[config.mk]
export PLATFORM = asap7
export DESIGN_NAME = ring_osc_freq_meter
export DESIGN_NICKNAME = d
export VERILOG_FILES = /design/src/rtl/ring_osc_freq_meter.sv
export SDC_FILE = /design/constraint.sdc
export NUM_CORES = 1
export LEC_CHECK = 0
export BUFFER_PORTS_ARGS = -buffer_cell BUFx2_ASAP7_75t_R
export CAP_MARGIN = 20
export CORE_MARGIN = 1.5
export CORE_UTILIZATION = 43
export CORNER = BC
export CTS_CLUSTER_DIAMETER = 50
export DETAILED_ROUTE_END_ITERATION = 7
export PLACE_DENSITY = 0.64
export SLEW_MARGIN = 0
export SYNTH_ARGS = -nofsm -noshare
export SYNTH_HDL_FRONTEND = slang
export SYNTH_SLANG_ARGS = --single-unit
[constraint.sdc]
# times in ps, capacitances in fF
create_clock -name i_clk -period 315 [get_ports i_clk]
set_input_delay 0 -clock i_clk [delete_from_list [all_inputs] [get_ports i_clk]]
set_output_delay 0 -clock i_clk [all_outputs]
set_load 3 [all_outputs]
[src/rtl/ring_osc_freq_meter.sv]
// Ring-oscillator tap frequency meter: selects one of six taps, synchronises it and
// counts its rising edges over a fixed gate window, reporting a saturating count.
module ring_osc_freq_meter #(
    parameter int GATE_CYCLES = 1024,
    parameter int CNT_W       = 16,
    parameter int SYNC_STAGES = 2
) (
    input  logic             i_clk,
    input  logic             i_rst_n,
    input  logic [5:0]       i_tap_in,
    input  logic [2:0]       i_tap_sel,
    input  logic             i_start,
    output logic             o_busy,
    output logic             o_done,
    output logic [CNT_W-1:0] o_count,
    output logic             o_overflow
);
    localparam int TIMER_W = $clog2(GATE_CYCLES);
    localparam int ARM_W   = $clog2(SYNC_STAGES + 1);
    localparam logic [TIMER_W-1:0] TIMER_LAST = TIMER_W'(GATE_CYCLES - 1);
    localparam logic [ARM_W-1:0]   ARM_LAST   = ARM_W'(SYNC_STAGES);

    typedef enum logic [1:0] {S_IDLE, S_ARM, S_GATE, S_DONE} state_t;

    state_t                 r_state;
    state_t                 w_state_next;
    logic [2:0]             r_sel;
    logic [SYNC_STAGES-1:0] r_sync;
    logic                   r_hist;
    logic [TIMER_W-1:0]     r_timer;
    logic [ARM_W-1:0]       r_arm_cnt;
    logic [CNT_W-1:0]       r_edge_cnt;
    logic                   r_ovf_int;
    logic [CNT_W-1:0]       r_count;
    logic                   r_overflow;

    logic                   w_tap_mux;
    logic                   w_sync_out;
    logic                   w_edge;
    logic [CNT_W-1:0]       w_cnt_next;
    logic                   w_ovf_next;

    // Selections 6 and 7 deliberately measure a constant-zero input.
    assign w_tap_mux  = (r_sel < 3'd6) ? i_tap_in[r_sel] : 1'b0;
    assign w_sync_out = r_sync[SYNC_STAGES-1];
    assign w_edge     = w_sync_out & ~r_hist;

    assign o_count    = r_count;
    assign o_overflow = r_overflow;

    always_ff @(posedge i_clk or negedge i_rst_n) begin
        if (!i_rst_n) begin
            r_sync <= '0;
            r_hist <= 1'b0;
        end else begin
            r_sync <= {r_sync[SYNC_STAGES-2:0], w_tap_mux};
            r_hist <= w_sync_out;
        end
    end

    // Saturating edge counter: an edge arriving at all-ones flags overflow instead of wrapping.
    always_comb begin
        w_cnt_next = r_edge_cnt;
        w_ovf_next = r_ovf_int;
        if (w_edge) begin
            if (&r_edge_cnt) begin
                w_ovf_next = 1'b1;
            end else begin
                w_cnt_next = r_edge_cnt + CNT_W'(1);
            end
        end
    end

    always_ff @(posedge i_clk or negedge i_rst_n) begin
        if (!i_rst_n) begin
            r_state <= S_IDLE;
        end else begin
            r_state <= w_state_next;
        end
    end

    always_comb begin
        w_state_next = r_state;
        o_busy       = 1'b0;
        o_done       = 1'b0;
        case (r_state)
            S_IDLE: begin
                if (i_start) begin
                    w_state_next = S_ARM;
                end
            end
            S_ARM: begin
                o_busy = 1'b1;
                if (r_arm_cnt == ARM_LAST) begin
                    w_state_next = S_GATE;
                end
            end
            S_GATE: begin
                o_busy = 1'b1;
                if (r_timer == TIMER_LAST) begin
                    w_state_next = S_DONE;
                end
            end
            S_DONE: begin
                o_done       = 1'b1;
                w_state_next = S_IDLE;
            end
            default: w_state_next = S_IDLE;
        endcase
    end

    // The result registers load on the final gate edge so they are already valid while done is high.
    always_ff @(posedge i_clk or negedge i_rst_n) begin
        if (!i_rst_n) begin
            r_sel      <= 3'd0;
            r_timer    <= '0;
            r_arm_cnt  <= '0;
            r_edge_cnt <= '0;
            r_ovf_int  <= 1'b0;
            r_count    <= '0;
            r_overflow <= 1'b0;
        end else begin
            case (r_state)
                S_IDLE: begin
                    if (i_start) begin
                        r_sel      <= i_tap_sel;
                        r_timer    <= '0;
                        r_arm_cnt  <= '0;
                        r_edge_cnt <= '0;
                        r_ovf_int  <= 1'b0;
                    end
                end
                S_ARM: begin
                    r_arm_cnt <= r_arm_cnt + ARM_W'(1);
                end
                S_GATE: begin
                    r_edge_cnt <= w_cnt_next;
                    r_ovf_int  <= w_ovf_next;
                    r_timer    <= r_timer + TIMER_W'(1);
                    if (r_timer == TIMER_LAST) begin
                        r_count    <= w_cnt_next;
                        r_overflow <= w_ovf_next;
                    end
                end
                default: begin
                end
            endcase
        end
    end
endmodule
==> results of run 1 <==
## cell usage after synthesis, types with 4 or more instances
cell type    number  share of area (%)
AND2x2            6                1.2
AND3x1            8                1.6
AND4x1            4               0.94
AO21x1           21                4.2
AO32x1            4                1.1
AOI21x1           9                2.4
BUFx2             8                1.3
DFFASRHQNx1      54                 47
INVx1            46                4.6
NAND2x1          21                4.2
NOR2x1           10                2.0
OA21x2           24                5.6
OAI21x1          23                6.2
OAI22x1           4                1.3
OR2x2             6                1.2
OR3x1            16                3.2
OR4x1            14                3.3
XNOR2x2           7                2.6
## kinds of logic after synthesis
group                  count (synthesis)  synth area share, %
other                                  1                0.101
AND/OR/NAND/NOR                       91                 19.6
buffers and inverters                 58                 7.04
XOR/XNOR                               8                 2.95
AO/OA/AOI/OAI                         93                 23.2
flip-flops                            54                 47.1
## metal layers
metal | routed length [um] | track usage, %
M3 | 380 | 11.9
M6 | 0 | 0
M2 | 319 | 13.8
M4 | 61 | 1.71
M7 | 0 | 0
M5 | 13 | 1.17
## final timing paths
check                      cells past startpoint       endpoint
max in group asynchronous                      2  r_edge_cnt[2]
max reg2reg                                    5     o_count[0]
max                                            5     o_count[0]
min                                            2     o_count[9]
min in group i_clk                             5       r_sel[2]
min reg2reg                                    1      r_sync[1]
## stage by stage
step	utilization (%)	cell area, sq um	setup slack, ps
6_report	52.8	51.2	43.1
5_1_grt	52.8	51.2	33.6
4_1_cts	52.7	51.2	44.3
3_5_place_dp	50.6	49.1	50.3
3_3_place_gp	50.6	49.1	52.9
2_1_floorplan	-	45.8	88.6
## state kept, by name (all words and copies together) (netlist names)
signal / flops
r_sel: 3
r_edge_cnt: 16
r_sync: 2
o_overflow: 1
r_hist: 1
r_state: 2
o_count: 16
r_arm_cnt: 2
r_ovf_int: 1
r_timer: 10
## cell type report
class	count	share of cell area, %
well taps	72	4.10
repair buffers	48	6.86
clock buffers	8	1.74
tie cells	54	4.61
multi-input cells	192	38.8
flip-flops and latches	54	40.0
inverters	46	3.93
## worst register-to-register path, stage delays in order, from the launching register on
cell and delay [ps]:
DFFASRHQNx1 61, OR4x2 46, OR4x1 47, OR5x1 68, AOI211x1 21, AO21x2 16
## power by group
group / leakage [nW] / total, W / switching [W] / internal (W)
logic: 17.1 / 0.000254 / 0.000142 / 0.000112
registers: 5.54 / 0.000256 / 0.0000449 / 0.000211
clock network: 0.674 / 0.000144 / 0.0000794 / 0.0000647
## what timing repair did
action	in CTS	in global routing
hold buffers	16	1
setup endpoints to repair	0	0
hold endpoints to repair	62	1
==> impl_metrics.tcl, run 1 <==
set metrics [dict create \
    outcome "complete, but fails checks" \
    violations "hold timing" \
    cts_setup_buffers 0 \
    firstDrtPassIters 3 \
    drc 0 \
    track_usage_pct 5.88 \
    final_max_slew_viol_count 0 \
    syn_area_per_cell_sq_um 0.143 \
    place_hpwl_um 542 \
    cellLeakagePower_nw 23.3 \
    rows 36 \
    htreeDepth 2 \
    ys_types 32 \
    cp.required_ps 346 \
    path_buf_inv 0 \
    power_density_nw_per_um2 12800 \
    final_antenna_net_count 0 \
    wire_per_inst_um 1.64 \
    synthArstFlopShare_pct 100 \
    path_cells "OR4x2, OR4x1, OR5x1, AOI211x1, AO21x2" \
    ys_ff_latch 54 \
    multi_input_area_sq_um 19.9 \
    fp.dieW_um 13.1 \
    initial_core_util_pct 44.8 \
    drt_wl_total_um 775 \
    drt_iter0_markers 91 \
    finalSetupViolCount 0 \
    syn_inst 305 \
    hold_viol_final 7 \
    syn_area_sq_um 43.5 \
    routabilityCongestion 0.553 \
    insertedDiodeCount 0 \
    critPathLaunchType "register" \
    period_needed_ps 272 \
    yosys_warnings 1 \
    synth_seq_area_share_pct 47.1 \
    fin_cells 474 \
    fillerInstances 542 \
    holdCritPathClass "primary input to async pin" \
    vdd_drop_max_v 0.00364 \
    finalCritPeriodShare_pct 86.3 \
    cts_buffer_depth 2 \
    ys.flop_type "DFFASRHQNx1" \
    place.detailed.instances 449 \
    layout-drive-gt1-share_pct 26.4 \
    cts_root_buf "BUFx2" \
    clkTransAtPathRegs_ps 35 \
    clock.fmax_mhz 3680 \
    worstMarginPinSlew_ps 177 \
    coreArea_sq_um 97.1 \
    setup-tns-final_ps 0 \
    cp_slowest_stage_delay_ps 67 \
    crit_fanout 12 \
    clock_sinks 54 \
    grt_pass1_wl_um 1310 \
    cts_resized 0 \
    via_count 3016 \
    grt_max_degree 55 \
    fin_hold_ws_ps -1.79 \
    r2r-start "r_timer[0]" \
    layout_common_cells "DFFASRHQNx1 (54), TIEHIx1 (54), BUFx2 (52), INVx1 (46), OA21x2 (24)" \
    cts_tree "built" \
    cts_made_buffers 5 \
    startpoint "r_timer[0]" \
    rsz0062_at_grt "false" \
    ios 31 \
    grt_pass1_vias 2827 \
    crit_path_end_kind "register" \
    power.total_w 0.000654 \
    area_delta_synth_final_pct 17.9 \
    die_h_um 13.1 \
    slowest_stage "OR5x1" \
    grt-ovfl-total 0 \
    slew_headroom_pct 44.5 \
    cp_top_family "simple AND/OR/NAND/NOR gates" \
    rrSetupSlack_ps 43 \
    layout.nets 413 \
    critical_path_class "register to register" \
    design.die.area_sq_um 170 \
    via_per_inst 6.36 \
    seqCellArea_sq_um 20.5 \
    critPathArrivalTime_ps 303 \
    port_buffers 30 \
    worst_clock_skew_ps 4.69 \
    drv_cap 0 \
    clock_latency_ps 43 \
]
Power figures use the tool's default switching activity.
==> run 2, diff against run 1 <==
Settings changed: PLACE_DENSITY 0.64 to 0.63.
==> run 2 against run 1 <==
Against the previous run: the flow still finishes with violations (hold timing); fmax grew 1.0%; first-iteration DRC count shrank 36%; critical path depth is the same; global-route usage is essentially flat; non-clock buffer count grew 1; largest cell class unchanged; largest power group unchanged.
==> impl_metrics.tcl, run 2 (synthesized netlist as in run 1, its figures left out) <==
set metrics [dict create \
    outcome "complete, but fails checks" \
    violations "hold timing" \
    worstMarginPinSlew_ps 194 \
    grt_pass1_wl_um 1310 \
    worst_clock_skew_ps 5.48 \
    design.die.area_sq_um 170 \
    ios 31 \
    die_h_um 13.1 \
    fillerInstances 530 \
    crit_path_end_kind "register" \
    r2r-start "r_timer[0]" \
    power_density_nw_per_um2 12800 \
    vdd_drop_max_v 0.00313 \
    grt_max_degree 55 \
    layout.nets 414 \
    layout_common_cells "DFFASRHQNx1 (54), TIEHIx1 (54), BUFx2 (53), INVx1 (46), OA21x2 (24)" \
    period_needed_ps 269 \
    switching_power_w 0.000272 \
    cellLeakagePower_nw 23.3 \
    via_per_inst 6.41 \
    final_antenna_net_count 0 \
    p_int_w 0.000383 \
    finalSetupViolCount 0 \
    rows 36 \
    p_seq_share_pct 39.3 \
    port_buffers 30 \
    clkTransAtPathRegs_ps 35 \
    startpoint "r_timer[0]" \
    insertedDiodeCount 0 \
    clock.fmax_mhz 3710 \
    clock_latency_ps 44 \
    hold_viol_final 12 \
    drv_cap 0 \
    holdCritPathClass "primary input to async pin" \
    p_comb_share_pct 39.0 \
    finalCritPeriodShare_pct 85.5 \
    critPathArrivalTime_ps 301 \
    cts_root_buf "BUFx2" \
    area_delta_synth_final_pct 18.0 \
    place_hpwl_um 550 \
    rsz0062_at_grt "false" \
    cts_setup_buffers 0 \
    cts_resized 0 \
    firstDrtPassIters 4 \
    cp.required_ps 346 \
    clock_sinks 54 \
    drt_wl_total_um 791 \
    via_count 3043 \
    fin_hold_ws_ps -7.19 \
    drc 0 \
    grt_pass1_vias 2807 \
    routabilityCongestion 0.555 \
    grt-ovfl-total 0 \
    critical_path_class "register to register" \
    power_switching_share_pct 41.5 \
    initial_core_util_pct 44.8 \
    cts_tree "built" \
    critPathLaunchType "register" \
    cts_made_buffers 5 \
    crit_fanout 12 \
    layout-drive-gt1-share_pct 26.6 \
    place.detailed.instances 449 \
    drt_iter0_markers 58 \
    wire_per_inst_um 1.67 \
    track_usage_pct 5.87 \
    htreeDepth 2 \
    hold_buffers 16 \
    slew_headroom_pct 39.5 \
    pwr-share-clk_pct 21.7 \
    final_max_slew_viol_count 0 \
    coreArea_sq_um 97.1 \
    fp.dieW_um 13.1 \
    fin_cells 475 \
    cts_buffer_depth 2 \
    setup-tns-final_ps 0 \
]
[run 2: changes by cell type in the layout (fill, tap and decap cells not counted)]
cell / delta
BUFx8: -2
BUFx12: +1
BUFx2: +1
INVx4: +1
[run 2: worst paths after layout]
kind | slack [ps] | cells after the start | endpoint
min in group i_clk | 3 | 5 | r_sel[1]
hold / removal | -7 | 2 | o_count[9]
setup reg to reg | 46 | 5 | o_count[0]
hold reg to reg | 32 | 1 | r_sync[1]
max in group asynchronous | 276 | 2 | r_sync[0]
setup / recovery | 46 | 5 | o_count[0]
[run 2: final cells by class]
cell class	instances	area, sq um	share of cell area (%)
Tie cell	54	2.36	4.61
Sequential cell	54	20.5	39.9
Clock buffer	7	0.773	1.51
Inverter	46	2.01	3.92
Clock inverter	1	0.0875	0.171
Timing Repair Buffer	49	3.59	6.99
Multi-Input combinational cell	192	19.9	38.8
Tap cell	72	2.10	4.09
[run 2: power by group through the flow]
stage	Combinational (W)	Sequential [W]	Clock, W
5_1_grt	0.000271	0.000261	0.000152
3_3_place_gp	0.000235	0.000262	0
2_1_floorplan	0.000218	0.000250	0
4_1_cts	0.000256	0.000257	0.000147
6_report	0.000256	0.000257	0.000142
3_5_place_dp	0.000237	0.000263	0
[run 2: critical path: stages, from the launching register on]
cell and delay [ps]:
DFFASRHQNx1 62, OR4x2 46, OR4x1 46, OR5x1 66, AOI211x1 19, AO21x2 16
[run 2: per-stage QoR]
stage | cell area, sq um | hold slack, ps | utilization (%) | setup slack [ps] | total power, W
global placement | 49.1 | 14.8 | 50.6 | 52.8 | 0.000497
floorplan | 45.8 | -16.9 | - | 88.6 | 0.000468
finish | 51.3 | -7.19 | 52.8 | 45.8 | 0.000655
CTS | 51.1 | 0.451 | 52.7 | 46.2 | 0.000660
detailed placement | 49.1 | 14.9 | 50.6 | 51.1 | 0.000500
global route | 51.3 | 1.27 | 52.8 | 34.3 | 0.000684
[run 2: metal layers]
layer	vias to the layer above	wire length, um	track usage, %
M1	1175	-	-
M2	1696	303	13.2
M3	154	407	12.5
M4	18	62	1.59
M5	0	19	1.19
M6	0	0	0
M7	-	0	0
==> run 3, diff against run 2 <==
Clock period 315 ps to 260 ps, I/O delays scaled along.
==> run 3 against run 2 <==
Against the previous run: the run still ends with hold timing unresolved; die area unchanged; critical endpoint is now o_count[9]; global-route usage about the same; highest routed layer unchanged; final area up 1.7%; power up 19%.
==> impl_metrics.tcl, run 3 (synthesized netlist as in run 1, its figures left out) <==
set metrics [dict create \
    outcome "complete, but fails checks" \
    violations "hold timing" \
    htreeDepth 2 \
    cp.required_ps 291 \
    clock_latency_ps 44 \
    finalCritPeriodShare_pct 92.4 \
    multi_input_area_sq_um 19.9 \
    grt_pass1_vias 2889 \
    place_hpwl_um 564 \
    setup_slack_ps 19.8 \
    slew_headroom_pct 43.5 \
    final_max_slew_viol_count 0 \
    fp.dieW_um 13.1 \
    dpl_cell_area_sq_um 50.1 \
    layout_common_cells "BUFx2 (54), DFFASRHQNx1 (54), TIEHIx1 (54), INVx1 (46), OA21x2 (24)" \
    use_m4_pct 1.56 \
    grt_max_degree 55 \
    clkTransAtPathRegs_ps 36 \
    design.die.area_sq_um 170 \
    final_antenna_net_count 0 \
    drt_iter0_markers 45 \
    layout-drive-gt1-share_pct 28.7 \
    cellLeakagePower_nw 24.7 \
    drv_cap 0 \
    worst_clock_skew_ps 4.99 \
    ios 31 \
    m3_usage_pct 12.0 \
    clock.fmax_mhz 4160 \
    clock_sinks 54 \
    critical_path_class "register to register" \
    cts_made_buffers 5 \
    coreArea_sq_um 97.1 \
    grt_pass1_wl_um 1320 \
    grt-ovfl-total 0 \
    crit_fanout 11 \
    area_delta_synth_final_pct 20.0 \
    design_area_sq_um 52.1 \
    initial_core_util_pct 44.8 \
    power_density_nw_per_um2 14900 \
    fin_hold_ws_ps -0.622 \
    port_buffers 30 \
    seqCellArea_sq_um 20.5 \
    setup-tns-final_ps 0 \
    vdd_drop_max_v 0.00488 \
    rows 36 \
    track_usage_pct 5.87 \
    hold_viol_final 3 \
    drc 0 \
    critPathArrivalTime_ps 271 \
    cts_root_buf "BUFx2" \
    finalSetupViolCount 0 \
    via_count 3082 \
    globalRoute.busiestLayer "M2" \
    critPathLaunchType "register" \
    cts_buffer_depth 2 \
    drt_wl_total_um 795 \
    fillerInstances 543 \
    holdCritPathClass "primary input to async pin" \
    rsz0062_at_grt "false" \
    cts_tree "built" \
    dpl_worst_slack_ps 27.4 \
    grtUsagem2_pct 13.7 \
    worstMarginPinSlew_ps 181 \
    layout.nets 426 \
    via_per_inst 6.33 \
    routabilityCongestion 0.565 \
    crit_path_end_kind "register" \
    period_needed_ps 240 \
    firstDrtPassIters 2 \
    cts_setup_buffers 0 \
    insertedDiodeCount 0 \
    wire_per_inst_um 1.63 \
    die_h_um 13.1 \
    utilization_pct 53.7 \
]
run 3: cell types whose count changed in the layout (fill, tap and decap cells not counted):
cell,change
BUFx3,+11
INVx3,+2
BUFx12,-1
BUFx2,+1
INVx4,-1
run 3: per-layer routing:
metal  wire [um]  vias to the layer above
M2           318                     1708
M3           399                      155
M4            61                       20
M1             -                     1199
M7             0                        -
M6             0                        0
M5            16                        0
run 3: worst paths after layout:
check	from	cells past startpoint	endpoint	slack, ps
worst max-delay path	r_edge_cnt[3]	5	o_count[9]	20
min in group i_clk	i_start	5	r_arm_cnt[0]	3
worst max register to register	r_edge_cnt[3]	5	o_count[9]	20
worst min register to register	r_sync[0]	1	r_sync[1]	32
max in group asynchronous	i_rst_n	2	r_sel[2]	224
worst min-delay path	i_rst_n	2	o_count[9]	-0.6
run 3: through the flow:
stage	hold WS [ps]	power (W)	instances
after floorplan	-16.9	0.000567	358
after global placement	14.8	0.000610	460
after detailed placement	15.0	0.000614	460
after CTS	0.153	0.000782	484
after global routing	1.48	0.000811	487
final	-0.622	0.000778	487
run 3: power breakdown:
group          internal (W)  switching [W]  total, W
combinational      0.000143       0.000188  0.000331
sequential         0.000255      0.0000433  0.000299
clock             0.0000486       0.000100  0.000149
run 3: worst max-delay path, cell delays in order, from the launching register on:
cell and delay (ps):
DFFASRHQNx1 56, OR4x1 39, OR4x1 52, OR3x1 37
XOR2x2 28, OA21x2 14
run 3: what timing repair did:
item / CTS / global route
gates resized for setup: 0 / 0
hold buffers: 16 / 3
hold endpoints to repair: 63 / 3
run 3: layout make-up:
class,count,share of cell area [%]
Sequential cell,54,39.3
Multi-Input combinational cell,192,38.1
Timing Repair Buffer,61,8.86
Tie cell,54,4.53
Tap cell,72,4.03
Inverter,46,3.86
Clock buffer,6,1.03
Clock inverter,2,0.280
